`src/rtl/clk_2hz_if.sv`:
```
// Enable/strobe bundle between the slow-clock divider and its consumers.
interface clk_2hz_if;
  logic en;
  logic flash;
  logic tick;

  // Consumer side: drives the enable, observes the square wave and strobe.
  modport master (
    output en,
    input  flash,
    input  tick
  );

  // Divider side.
  modport slave (
    input  en,
    output flash,
    output tick
  );
endinterface : clk_2hz_if

```
`src/rtl/clk_2hz.sv`:
```
// Slow square-wave enable generator for game-state stepping.
// flash toggles every HALF_PERIOD enabled cycles; tick strobes on each flash rise.
module clk_2hz #(
  parameter int unsigned CLK_FREQ_HZ = 100_000_000,
  parameter int unsigned OUT_FREQ_HZ = 2
) (
  input  logic       clk,
  input  logic       RSTN,
  clk_2hz_if.slave   bus
);

  localparam int unsigned HALF_PERIOD = CLK_FREQ_HZ / (2 * OUT_FREQ_HZ);
  localparam int unsigned CNT_W       = (HALF_PERIOD > 1) ? $clog2(HALF_PERIOD) : 1;
  localparam int unsigned CNT_MAX     = (HALF_PERIOD > 0) ? HALF_PERIOD - 1 : 0;

  // Reject a divider that cannot produce even one cycle per half-period.
  if (HALF_PERIOD < 1) begin : g_bad_half_period
    $error("clk_2hz: HALF_PERIOD must be at least 1");
  end

  logic [CNT_W-1:0] cnt_q, cnt_d;
  logic             flash_q, flash_d;
  logic             tick_q, tick_d;

  // Next-state: count enabled cycles, toggle flash on wrap, strobe on 0->1.
  always_comb begin
    cnt_d   = cnt_q;
    flash_d = flash_q;
    tick_d  = 1'b0;
    if (bus.en) begin
      if (cnt_q == CNT_W'(CNT_MAX)) begin
        cnt_d   = '0;
        flash_d = ~flash_q;
        tick_d  = ~flash_q;
      end else begin
        cnt_d = cnt_q + CNT_W'(1);
      end
    end
  end

  // State registers with synchronous active-low reset.
  always_ff @(posedge clk) begin
    if (!RSTN) begin
      cnt_q   <= '0;
      flash_q <= 1'b0;
      tick_q  <= 1'b0;
    end else begin
      cnt_q   <= cnt_d;
      flash_q <= flash_d;
      tick_q  <= tick_d;
    end
  end

  assign bus.flash = flash_q;
  assign bus.tick  = tick_q;

endmodule : clk_2hz

```
`src/flat_wrapper.sv`:
```
// flat-port wrapper written by rule: the top's interface ports become plain ports
module clk_2hz_flat 
#(
  parameter int unsigned CLK_FREQ_HZ = 100_000_000,
  parameter int unsigned OUT_FREQ_HZ = 2
)
  (clk, RSTN, bus_en, bus_flash, bus_tick);
  clk_2hz_if bus_i ();
  input  logic clk;
  input  logic RSTN;
  input wire logic [$bits(bus_i.en)-1:0] bus_en;
  output wire logic [$bits(bus_i.flash)-1:0] bus_flash;
  output wire logic [$bits(bus_i.tick)-1:0] bus_tick;
  assign bus_i.en = bus_en;
  assign bus_flash = bus_i.flash;
  assign bus_tick = bus_i.tick;
  clk_2hz #(.CLK_FREQ_HZ(CLK_FREQ_HZ), .OUT_FREQ_HZ(OUT_FREQ_HZ)) u_core (.clk(clk), .RSTN(RSTN), .bus(bus_i));
endmodule
```
`config.mk`:
```
export PLATFORM = asap7
export DESIGN_NAME = clk_2hz_flat
export DESIGN_NICKNAME = d
export VERILOG_FILES = /design/src/rtl/clk_2hz_if.sv /design/src/rtl/clk_2hz.sv /design/src/flat_wrapper.sv
export SDC_FILE = /design/constraint.sdc
export NUM_CORES = 1
export LEC_CHECK = 0
export ABC_AREA = 1
export BUFFER_PORTS_ARGS = -buffer_cell BUFx2_ASAP7_75t_R
export CAP_MARGIN = 15
export CORE_ASPECT_RATIO = 1.4
export CORE_MARGIN = 1
export CORE_UTILIZATION = 58
export CORNER = TC
export DETAILED_ROUTE_END_ITERATION = 12
export GPL_ROUTABILITY_DRIVEN = 1
export HOLD_SLACK_MARGIN = 10.0
export PLACE_DENSITY_LB_ADDON = 0.05
export SLEW_MARGIN = 20
export SYNTH_ARGS = -nofsm -noshare
export SYNTH_HDL_FRONTEND = slang
export SYNTH_SLANG_ARGS = --single-unit
```
`constraint.sdc`:
```
# times in ps, capacitances in fF
create_clock -name clk -period 300 [get_ports clk]
set_input_delay 30 -clock clk [delete_from_list [all_inputs] [get_ports clk]]
set_output_delay 30 -clock clk [all_outputs]
set_load 3 [all_outputs]
```
## Yosys cells after proc, flatten, opt, wreduce, memory -nomap -nowiden

Cells that the tools add are included.

- Add/subtract/negate cells: 1
- Multipliers: 0
- Div/mod/pow operators: 0
- $lt $le $gt $ge: 0
- Equality and inequality tests: 1
- Shifts and indexed selects: 0
- Multiplexer cells: 1
- Bitwise gates (word level): 1
- Reductions and logical operators: 2

Operators with widths:

| operator | count |
|---|---|
| 25-bit by 1-bit adder with 25-bit output, second input constant | 1 |
| 25-bit == test, second input constant | 1 |
| 25-bit 2-to-1 mux | 1 |
| 3-bit AND reduction | 1 |
| 2-bit AND reduction | 1 |
| 1-bit NOT | 1 |

- Register bits after elaboration: 27
- Latch bits: 0
- RAM bits: 0
- Memory bits (read-only): 0
- Output and inout bits: 2
- Logic and storage cells: 9
- Memories kept: 0

## Logic depth before layout (Yosys ltp)

Gate-level depths: netlist of run 1.

- Depth in word-level cells: 2
- Gate-level depth with buffers: 8

## Least setup slack after synthesis of run 1

No wires, ideal clock.

- Path kind: register to register
- Start point: register u_core.cnt_q[0]
- End point: register u_core.cnt_q[19]
- Setup time: 19.2 ps
- Arrival time: 217.3 ps
- Setup slack: 63.5 ps
- Cell stages (with the launch flop): 7
- Path buffers: 0
- Clock period less this slack: 236.5 ps
- Path through: DFFHQNx1 NOR2x2 NAND2x1 NOR2x2 NAND3x1 XNOR2x2 NOR2x2

- Cells in the longest elaborated chain, start to end: 2

RTL lines:

| element | line | text |
|---|---|---|
| start: declaration | clk_2hz.sv:21 | `logic [CNT_W-1:0] cnt_q, cnt_d;` |
| start signal: assignment | clk_2hz.sv:48 | `cnt_q <= cnt_d;` |
| 25-bit by 1-bit adder with 25-bit output / 25-bit == test (equally long branches) | clk_2hz.sv:36, clk_2hz.sv:31 |  |
| 25-bit 2-to-1 mux (*) | clk_2hz.sv:31 | `if (cnt_q == CNT_W'(CNT_MAX)) begin` |

Mark *: on every way between the ends. The rest lies on a longest branch, timed or not.
A chain may end at the register's enable or synchronous reset.

## Final worst setup path of run 1

- Start point: register u_core.cnt_q[0]
- End point: register u_core.cnt_q[24]

Same word-level chain as after synthesis.

==> results of run 1 <==
[worst max-delay path by stage]
stage / end / slack (ps) / depth (start not counted)
global placement: u_core.cnt_q[19] / 47 / 6
detailed placement: u_core.cnt_q[19] / 45 / 6
finish: u_core.cnt_q[24] / 41 / 6
global route: u_core.cnt_q[19] / 29 / 6
CTS: u_core.cnt_q[19] / 41 / 6
floorplan: u_core.cnt_q[19] / 64 / 6
[metal layers]
layer  routed length (µm)  GRT usage
M2                    149      0.142
M3                    244      0.171
M4                     14     0.0136
M5                     10     0.0210
M6                      0          0
M7                      0          0
[sequential cells by signal, indices dropped and copies added (netlist names)]
signal and count:
u_core.bus.tick 1, u_core.bus.flash 1, u_core.cnt_q 25
[report_power, final]
part | internal (mW) | leakage, nW | total, mW | switching [mW]
Clock | 0.0137 | 0.273 | 0.0456 | 0.0319
Sequential | 0.106 | 5.92 | 0.107 | 0.000921
Combinational | 0.00265 | 15.1 | 0.00882 | 0.00615
Total | 0.123 | 21.3 | 0.162 | 0.0390
[timing repair]
| action | CTS | global route |
|---|---|---|
| hold endpoints to repair | 2 | 0 |
| setup buffers | 0 | 0 |
| gates resized for setup | 0 | 0 |
| hold buffers | 1 | 0 |
[logic make-up after synthesis]
group	after synthesis
flip-flops	27
AND/OR/NAND/NOR	124
AO/OA/AOI/OAI	18
XOR/XNOR	9
buffers and inverters	30
[placed cells by master (no fill, tap or decap)]
cell type / synthesis / final
NAND2x2: 3 / 3
INVx4: 1 / 1
NAND3x1: 9 / 9
BUFx2: 1 / 9
AND3x1: 10 / 10
AOI21x1: 3 / 3
OAI21x1: 4 / 4
AOI211x1: 2 / 2
OA21x2: 1 / 1
INVx2: 3 / 3
DFFHQNx1: 27 / 27
AND2x2: 8 / 8
OR2x4: 1 / 1
AO21x1: 6 / 6
XOR2x2: 6 / 6
NAND2x1: 28 / 28
BUFx3: 0 / 1
NOR3x1: 7 / 7
XNOR2x2: 3 / 3
NAND3x2: 1 / 1
OA211x2: 2 / 2
NOR2x2: 16 / 16
INVx1: 22 / 22
NOR2x1: 38 / 38
OR3x1: 3 / 3
[per-stage QoR]
stage	hold slack [ps]	instances	cell area, µm²
floorplan	41.5	208	26.6
global placement	55.5	267	28.0
detailed placement	55.7	267	28.0
CTS	15.1	272	28.4
global route	14.9	272	28.4
finish	16.3	272	28.4
[worst register-to-register path, delay by kind of cell, from the launching register on]
kind	cells	stage delay [ps]
AOI/OAI and AO/OA	2	34
and+or+nand+nor	3	92
buffers and inverters	1	43
DFF	1	75
[layout make-up]
cell class,count,area (µm²)
multi-input cells,151,16.8
fillers,247,16.0
flip-flops and latches,27,7.87
well taps,58,1.69
inverters,26,1.22
repair buffers,6,0.452
clock buffers,4,0.292
==> out/qor.yml, run 1 <==
run_status:
  outcome: "finished clean"
logic_synthesis:
  synthArstFlopShare: 0
  synth_xor_area_frac: 0.0544
  syn_inst: 208
  yosys.area_share.adder: 0
  synth_commonest_cells: "38 x NOR2x1, 28 x NAND2x1, 27 x DFFHQNx1, 22 x INVx1, 16 x NOR2x2"
  yosys.area_share.simple: 0.503
  post-synth-top-count-cell: "NOR2x1"
  synth_area_um2: 26.6
  synth_area_leaders: "DFFHQNx1 30%, NOR2x1 13%, NAND2x1 9.2%"
  yosysSeqAreaShare: 0.297
  synth_compound_area_frac: 0.0763
  ys_ff_latch: 27
  yosys.cell_types.count: 26
  yosys_warnings: 1
  synthFlopType: "DFFHQNx1"
  synth_top_cell_by_area: "DFFHQNx1"
  synth_top_area_frac: 0.297
  synth_comb_area_leader: "simple AND/OR/NAND/NOR gates"
  avgSynthCellArea_um2: 0.128
  syn_nets: 211
clocking:
  cts-root-buf: "BUFx2"
  cts_sinks: 27
  clkLatencyLatePin_ps: 52
  cts_tree: "done"
  cts_max_level: 1
  clockBufferDepth: 2
  clk_pin_slew_ps: 46
  cts_buffers: 3
route:
  post_drt_wl_per_cell_um: 1.53
  avgViaCountPerCell: 5.64
  vias: 1534
  drc: 0
  dr.pass1.iters: 3
  routed_wl_um: 417
  drt-initial-drc-count: 14
  postRouteAntennaNets: 0
setup_path:
  critPathRequiredTime_ps: 336
  startpoint: "u_core.cnt_q[0]"
  r2r_cells: 6
  crit_slowest_cell: "DFFHQNx1"
  critPathKind: "reg2reg"
  crit-reg2reg-launch: "u_core.cnt_q[0]"
  critical-path-max-stage-delay_ps: 75
  crit_fanout: 12
  critPathTopFamily: "simple AND/OR/NAND/NOR gates"
  arrival_ps: 295
  start_kind: "register"
  end_kind: "register"
  r2r_setup_slack_ps: 41
  cp_cell_sequence: "NOR2x2 > NAND3x2 > OR3x1 > OAI21x1 > BUFx3 > AOI21x1"
  r2r_end: "u_core.cnt_q[24]"
  crit_buf_inv: 1
global_route:
  grt_pass1_vias: 1581
  grt_pass1_wl_um: 716
  grt_max_degree: 15
  grtUsageTotal: 0.0731
  overflow: 0
placement:
  port_buffers: 4
  dpl_worst_slack_ps: 44.8
  dp_hpwl_um: 343
  globalplace.congestion: 0.512
power:
  ir_drop_mv: 3.11
  powerDensity_mw_per_mm2: 5700
  p_leak_nw: 21.3
  power.total_mw: 0.162
timing:
  fin_crit_ps: 259
  fmax_mhz: 3850
  skew_ps: 5.59
  finalSetupViolCount: 0
  slew_headroom: 0.775
  period_share: 0.865
  fin_ws_ps: 40.5
  setup_tns_ps: 0
  tightest_slew_ps: 71.9
  rsz0062_at_grt: "false"
  slew_viol_final: 0
  hold_viol_final: 0
floorplan:
  start_util: 0.598
  die_x_um: 7.72
  core_area_um2: 44.4
  dieArea_um2: 77.2
  pin_count: 5
  row_count: 29
  fp.dieH_um: 10.0
cells_and_area:
  fin_nets: 218
  antenna_cells: 0
  drive_above_1_share: 0.257
  area_growth_pct: 6.81
  final_core_util: 0.639
worst_hold_path:
  holdPathStages: 3
  min_to: "u_core.cnt_q[1]"
  min_path_type: "in2reg"
  hold_start: "bus_en"
flow_run:
  max_cap_violations: 0
(Power assumes the default switching activity.)
==> run 2, diff against run 1 <==
ABC_AREA = not set   (was 1)
==> run 2 against run 1 <==
Effect of this change:
- routed wire length down 31%
- die area down 21%
- flip-flop and latch count unchanged
- setup slack worse by 38 ps
- critical path depth down 1
- cell count down 23%
- final area down 20%
- core utilization up 5.1 points
- register-to-register slack worse by 38 ps
==> out/qor.yml, run 2 <==
route:
  routed_wl_um: 289
  vias: 1272
  postRouteAntennaNets: 0
  drc: 0
  post_drt_wl_per_cell_um: 1.38
  drt-initial-drc-count: 32
  dr.pass1.iters: 2
  avgViaCountPerCell: 6.06
power:
  ir_drop_mv: 3.29
  p_leak_nw: 22.0
  powerDensity_mw_per_mm2: 7090
setup_path:
  start_kind: "register"
  r2r_cells: 5
  end_kind: "register"
  critPathKind: "reg2reg"
  startpoint: "u_core.cnt_q[3]"
  r2r_setup_slack_ps: 3
  arrival_ps: 338
  crit_fanout: 8
  r2r_end: "u_core.cnt_q[24]"
  setup.worst_path.end: "u_core.cnt_q[24]"
  critPathRequiredTime_ps: 341
  crit-reg2reg-launch: "u_core.cnt_q[3]"
clocking:
  clockBufferDepth: 2
  cts_tree: "done"
  postCtsResizedCells: 0
  cts_sinks: 27
  clkLatencyLatePin_ps: 52
  cts-root-buf: "BUFx2"
  cts_buffers: 3
  cts_max_level: 1
  clk_pin_slew_ps: 46
logic_synthesis:
  syn_nets: 143
  synth_xor_area_frac: 0.125
  synth_compound_area_frac: 0.0643
  ys_ff_latch: 27
  post-synth-top-count-cell: "DFFHQNx1"
  yosysSeqAreaShare: 0.404
  synth_top_area_frac: 0.404
  yosys.area_share.adder: 0
  synth_comb_area_leader: "simple AND/OR/NAND/NOR gates"
  yosys_warnings: 1
  synth_area_leaders: "DFFHQNx1 40%, XOR2x2 8.2%, OR4x1 6.8%"
  avgSynthCellArea_um2: 0.139
  synth_area_um2: 19.5
  synthArstFlopShare: 0
  yosys.area_share.simple: 0.369
  synth_top_cell_by_area: "DFFHQNx1"
  synthFlopType: "DFFHQNx1"
  yosys.cell_types.count: 21
  synth_commonest_cells: "27 x DFFHQNx1, 13 x OR3x1, 13 x OR4x1, 11 x AND3x1"
  syn_inst: 140
cells_and_area:
  drive_above_1_share: 0.381
  largest_reg_flops: 25
  antenna_cells: 0
  finalNonFillerCells: 210
  fillCellCount: 175
  layout_commonest_cell: "DFFHQNx1"
  final_cell_mix: "27 x DFFHQNx1, 15 x BUFx3, 13 x OR4x1, 13 x OR3x1, 11 x AND3x1"
  final_core_util: 0.689
  fin_nets: 164
  top_register: "u_core.cnt_q"
  area_growth_pct: 16.0
timing:
  setup_tns_ps: 0
  slew_headroom: 0.774
  skew_ps: 5.86
  slew_viol_final: 0
  finalSetupViolCount: 0
  hold_viol_final: 0
  period_share: 0.991
  fin_crit_ps: 297
  tightest_slew_ps: 72.3
  fmax_mhz: 3360
global_route:
  grt_pass1_vias: 1230
  grt_pass1_wl_um: 497
  overflow: 0
  grt_max_degree: 18
  grtUsageTotal: 0.0628
floorplan:
  core_area_um2: 32.8
  row_count: 25
  dieArea_um2: 61.1
  pin_count: 5
  die_x_um: 6.90
  start_util: 0.594
  fp.dieH_um: 8.86
worst_hold_path:
  hold_start: "bus_en"
  min_path_type: "in2reg"
placement:
  globalplace.congestion: 0.505
  post-place-cells: 203
  port_buffers: 4
  dp_hpwl_um: 215
run_status:
  outcome: "finished clean"
flow_run:
  max_cap_violations: 0
run 2: changes by cell type after synthesis, moves of 7 or more:
cell,change
INVx1,-12
NOR2x1,-34
OR4x1,+13
NAND3x1,-9
NOR2x2,-16
NAND2x1,-24
NOR3x1,-7
OR3x1,+10
run 2: through the flow:
stage | instance area (µm²) | setup slack, ps | hold WS (ps) | power [mW]
floorplan | 19.5 | 2.85 | 31.9 | 0.118
global placement | 22.1 | 9.73 | 63.4 | 0.120
detailed placement | 22.1 | 6.27 | 64.7 | 0.120
CTS | 22.5 | 2.03 | 17.0 | 0.161
global route | 22.6 | -0.000833 | 15.2 | 0.164
finish | 22.6 | 2.57 | 17.0 | 0.160
run 2: where the power goes:
part / internal, mW / total [mW] / switching, mW
Clock: 0.0137 / 0.0452 / 0.0315
Combinational: 0.00368 / 0.00829 / 0.00459
Sequential: 0.106 / 0.107 / 0.000425
run 2: final cells by class:
class / instances / area, µm² / area share
clock buffer: 4 / 0.292 / 0.0129
inverter: 10 / 0.437 / 0.0193
multi-input combinational: 99 / 10.9 / 0.481
sequential: 27 / 7.87 / 0.348
tap: 50 / 1.46 / 0.0645
timing repair buffer: 20 / 1.68 / 0.0741
run 2: worst min-delay path by stage:
stage	endpoint	slack (ps)	cells past startpoint
floorplan	u_core.bus.flash	32	1
global placement	u_core.bus.tick	63	1
detailed placement	u_core.bus.tick	65	1
CTS	u_core.cnt_q[0]	17	3
global route	u_core.cnt_q[0]	15	3
finish	u_core.cnt_q[0]	17	3
run 2: what timing repair did:
item,CTS,global route
cloned,0,0
hold endpoints to repair,3,0
endpoints found under the setup margin,1,1
setup buffers,1,1
hold buffers,1,0
pin swaps,0,1
run 2: worst max-delay path, stage by stage (launching register included):
cell and delay [ps]:
DFFHQNx1 73, OR4x1 47, OR4x2 59, OR5x1 52, XOR2x2 36, AND2x4 18
run 2: routing by layer:
| metal | up-vias | track usage | wire length [µm] | share of wire |
|---|---|---|---|---|
| M1 | 532 | - | - | - |
| M2 | 692 | 0.115 | 106 | 0.37 |
| M3 | 38 | 0.143 | 162 | 0.56 |
| M4 | 10 | 0.0166 | 11 | 0.038 |
| M5 | 0 | 0.0276 | 8 | 0.028 |
| M6 | 0 | 0 | 0 | 0 |
| M7 | - | 0 | 0 | 0 |
run 2: kinds of logic (layout without fill, tap and decap cells):
| group | count (synthesis) | count (layout) |
|---|---|---|
| and+or+nand+nor | 73 | 73 |
| DFF | 27 | 27 |
| xor gates and xnor gates | 15 | 15 |
| buffers and inverters | 14 | 34 |
| AOI/OAI and AO/OA | 11 | 11 |
==> run 3, diff against run 2 <==
CORE_MARGIN = not set   (was 1)
SETUP_SLACK_MARGIN = 20.0   (was not set)
==> run 3 against run 2 <==
Effect of this change:
- clock power down 2%
- cell count increased by 4.8%
- combinational power is 3.0% higher
- die area did not move
- power decreased by 0.19%
- setup slack better by 15 ps
- worst hold slack lost 5.7 ps
- flip-flop and latch count unchanged
- clock skew about the same
- final area is 4.0% higher
- sequential share of layout area shrank 1.3 points
==> out/qor.yml, run 3 (synthesis gave the netlist of run 2 again) <==
run_status:
  outcome: "finished clean"
worst_hold_path:
  hold_start: "RSTN"
  min_path_type: "in2reg"
  min_to: "u_core.cnt_q[4]"
  holdPathStages: 2
placement:
  post-place-cells: 205
  globalplace.congestion: 0.512
  dp_hpwl_um: 233
  port_buffers: 4
global_route:
  grtUsageTotal: 0.0659
  overflow: 0
  grt_max_degree: 18
  grt_pass1_vias: 1276
  grt_pass1_wl_um: 530
cells_and_area:
  final_cell_mix: "27 x DFFHQNx1, 26 x BUFx3, 13 x OR4x1, 13 x OR3x1, 11 x AND3x1"
  largest_reg_flops: 25
  antenna_cells: 0
  fin_nets: 174
  area_growth_pct: 20.6
  drive_above_1_share: 0.424
  layout_commonest_cell: "DFFHQNx1"
  final_core_util: 0.717
  finalNonFillerCells: 220
  top_register: "u_core.cnt_q"
route:
  route.m3.wl_um: 189
  post_drt_wl_per_cell_um: 1.45
  drc: 0
  avgViaCountPerCell: 6.03
  postRouteAntennaNets: 0
  vias: 1326
  routed_wl_um: 318
  drt-initial-drc-count: 21
  routedLengthm2_um: 108
  wl_m4_um: 15
  dr.pass1.iters: 2
timing:
  fin_crit_ps: 282
  whs_ps: 11.3
  rsz0062_at_grt: "true"
  setup_tns_ps: 0
  hold_viol_final: 0
  slew_viol_final: 0
  finalSetupViolCount: 0
  slew_headroom: 0.806
  tightest_slew_ps: 62.1
  skew_ps: 5.86
  period_share: 0.941
  fmax_mhz: 3540
setup_path:
  critPathRequiredTime_ps: 341
  r2r_end: "u_core.cnt_q[24]"
  critPathKind: "reg2reg"
  r2r_setup_slack_ps: 18
  arrival_ps: 323
  crit_fanout: 7
  crit-reg2reg-launch: "u_core.cnt_q[12]"
  start_kind: "register"
  r2r_cells: 5
  end_kind: "register"
clocking:
  clkLatencyLatePin_ps: 51
  clockBufferDepth: 2
  cts_sinks: 27
  cts_max_level: 1
  cts_tree: "done"
  cts_buffers: 3
  cts-root-buf: "BUFx2"
  clk_pin_slew_ps: 45
  hold_buffers: 0
power:
  powerDensity_mw_per_mm2: 6810
  ir_drop_mv: 3.27
  p_leak_nw: 24.2
  power.total_mw: 0.160
floorplan:
  row_count: 25
  dieArea_um2: 61.1
  fp.dieH_um: 8.86
  start_util: 0.594
  die_x_um: 6.90
  pin_count: 5
  core_area_um2: 32.8
flow_run:
  max_cap_violations: 0
[run 3: cell types whose count changed in the layout (fill, tap and decap cells not counted)]
cell / previous run / this run
BUFx2: 9 / 8
BUFx3: 15 / 26
OR5x1: 6 / 5
OR5x2: 0 / 1
[run 3: how the worst max path moves through the flow]
stage,cells past startpoint,startpoint,end,slack [ps]
after global placement,5,u_core.cnt_q[0],u_core.cnt_q[11],13
final,5,u_core.cnt_q[12],u_core.cnt_q[24],18
after floorplan,5,u_core.cnt_q[6],u_core.cnt_q[21],8
after CTS,5,u_core.cnt_q[9],u_core.cnt_q[24],15
after detailed placement,5,u_core.cnt_q[0],u_core.cnt_q[11],12
after global routing,5,u_core.cnt_q[11],u_core.cnt_q[24],11
[run 3: metal layers]
| metal | track usage | vias up | share of wire |
|---|---|---|---|
| M7 | 0 | - | 0 |
| M6 | 0 | 0 | 0 |
| M5 | 0.0159 | 0 | 0.016 |
| M4 | 0.0160 | 7 | 0.047 |
| M3 | 0.157 | 42 | 0.59 |
| M2 | 0.124 | 725 | 0.34 |
| M1 | - | 552 | - |
[run 3: stage by stage]
stage	instance area (µm²)	setup slack (ps)
final	23.5	17.8
after global routing	23.5	11.4
after CTS	23.1	15.4
after detailed placement	22.2	12.0
after global placement	22.2	13.0
after floorplan	19.5	7.73
[run 3: cell type report]
| class | count | area, µm² |
|---|---|---|
| well taps | 50 | 1.46 |
| multi-input cells | 99 | 10.9 |
| repair buffers | 30 | 2.57 |
| inverters | 10 | 0.437 |
| flip-flops and latches | 27 | 7.87 |
| clock buffers | 4 | 0.292 |
| fillers | 174 | 9.29 |
[run 3: timing repair]
| action | CTS | global route |
|---|---|---|
| gates resized for setup | 1 | 0 |
| setup buffers | 6 | 5 |
| pin swaps | 2 | 5 |
| setup endpoints to repair | 6 | 6 |
[run 3: where the power goes]
part           total (mW)  switching, mW  internal [mW]
Combinational     0.00854        0.00453        0.00399
Sequential          0.107       0.000627          0.106
Clock              0.0444         0.0307         0.0137
[run 3: worst max-delay path, cell delays in order (launching register included)]
cell	delay (ps)
DFFHQNx1	67
OR5x1	50
OR4x2	54
OR5x1	48
XOR2x2	36
AND2x4	18
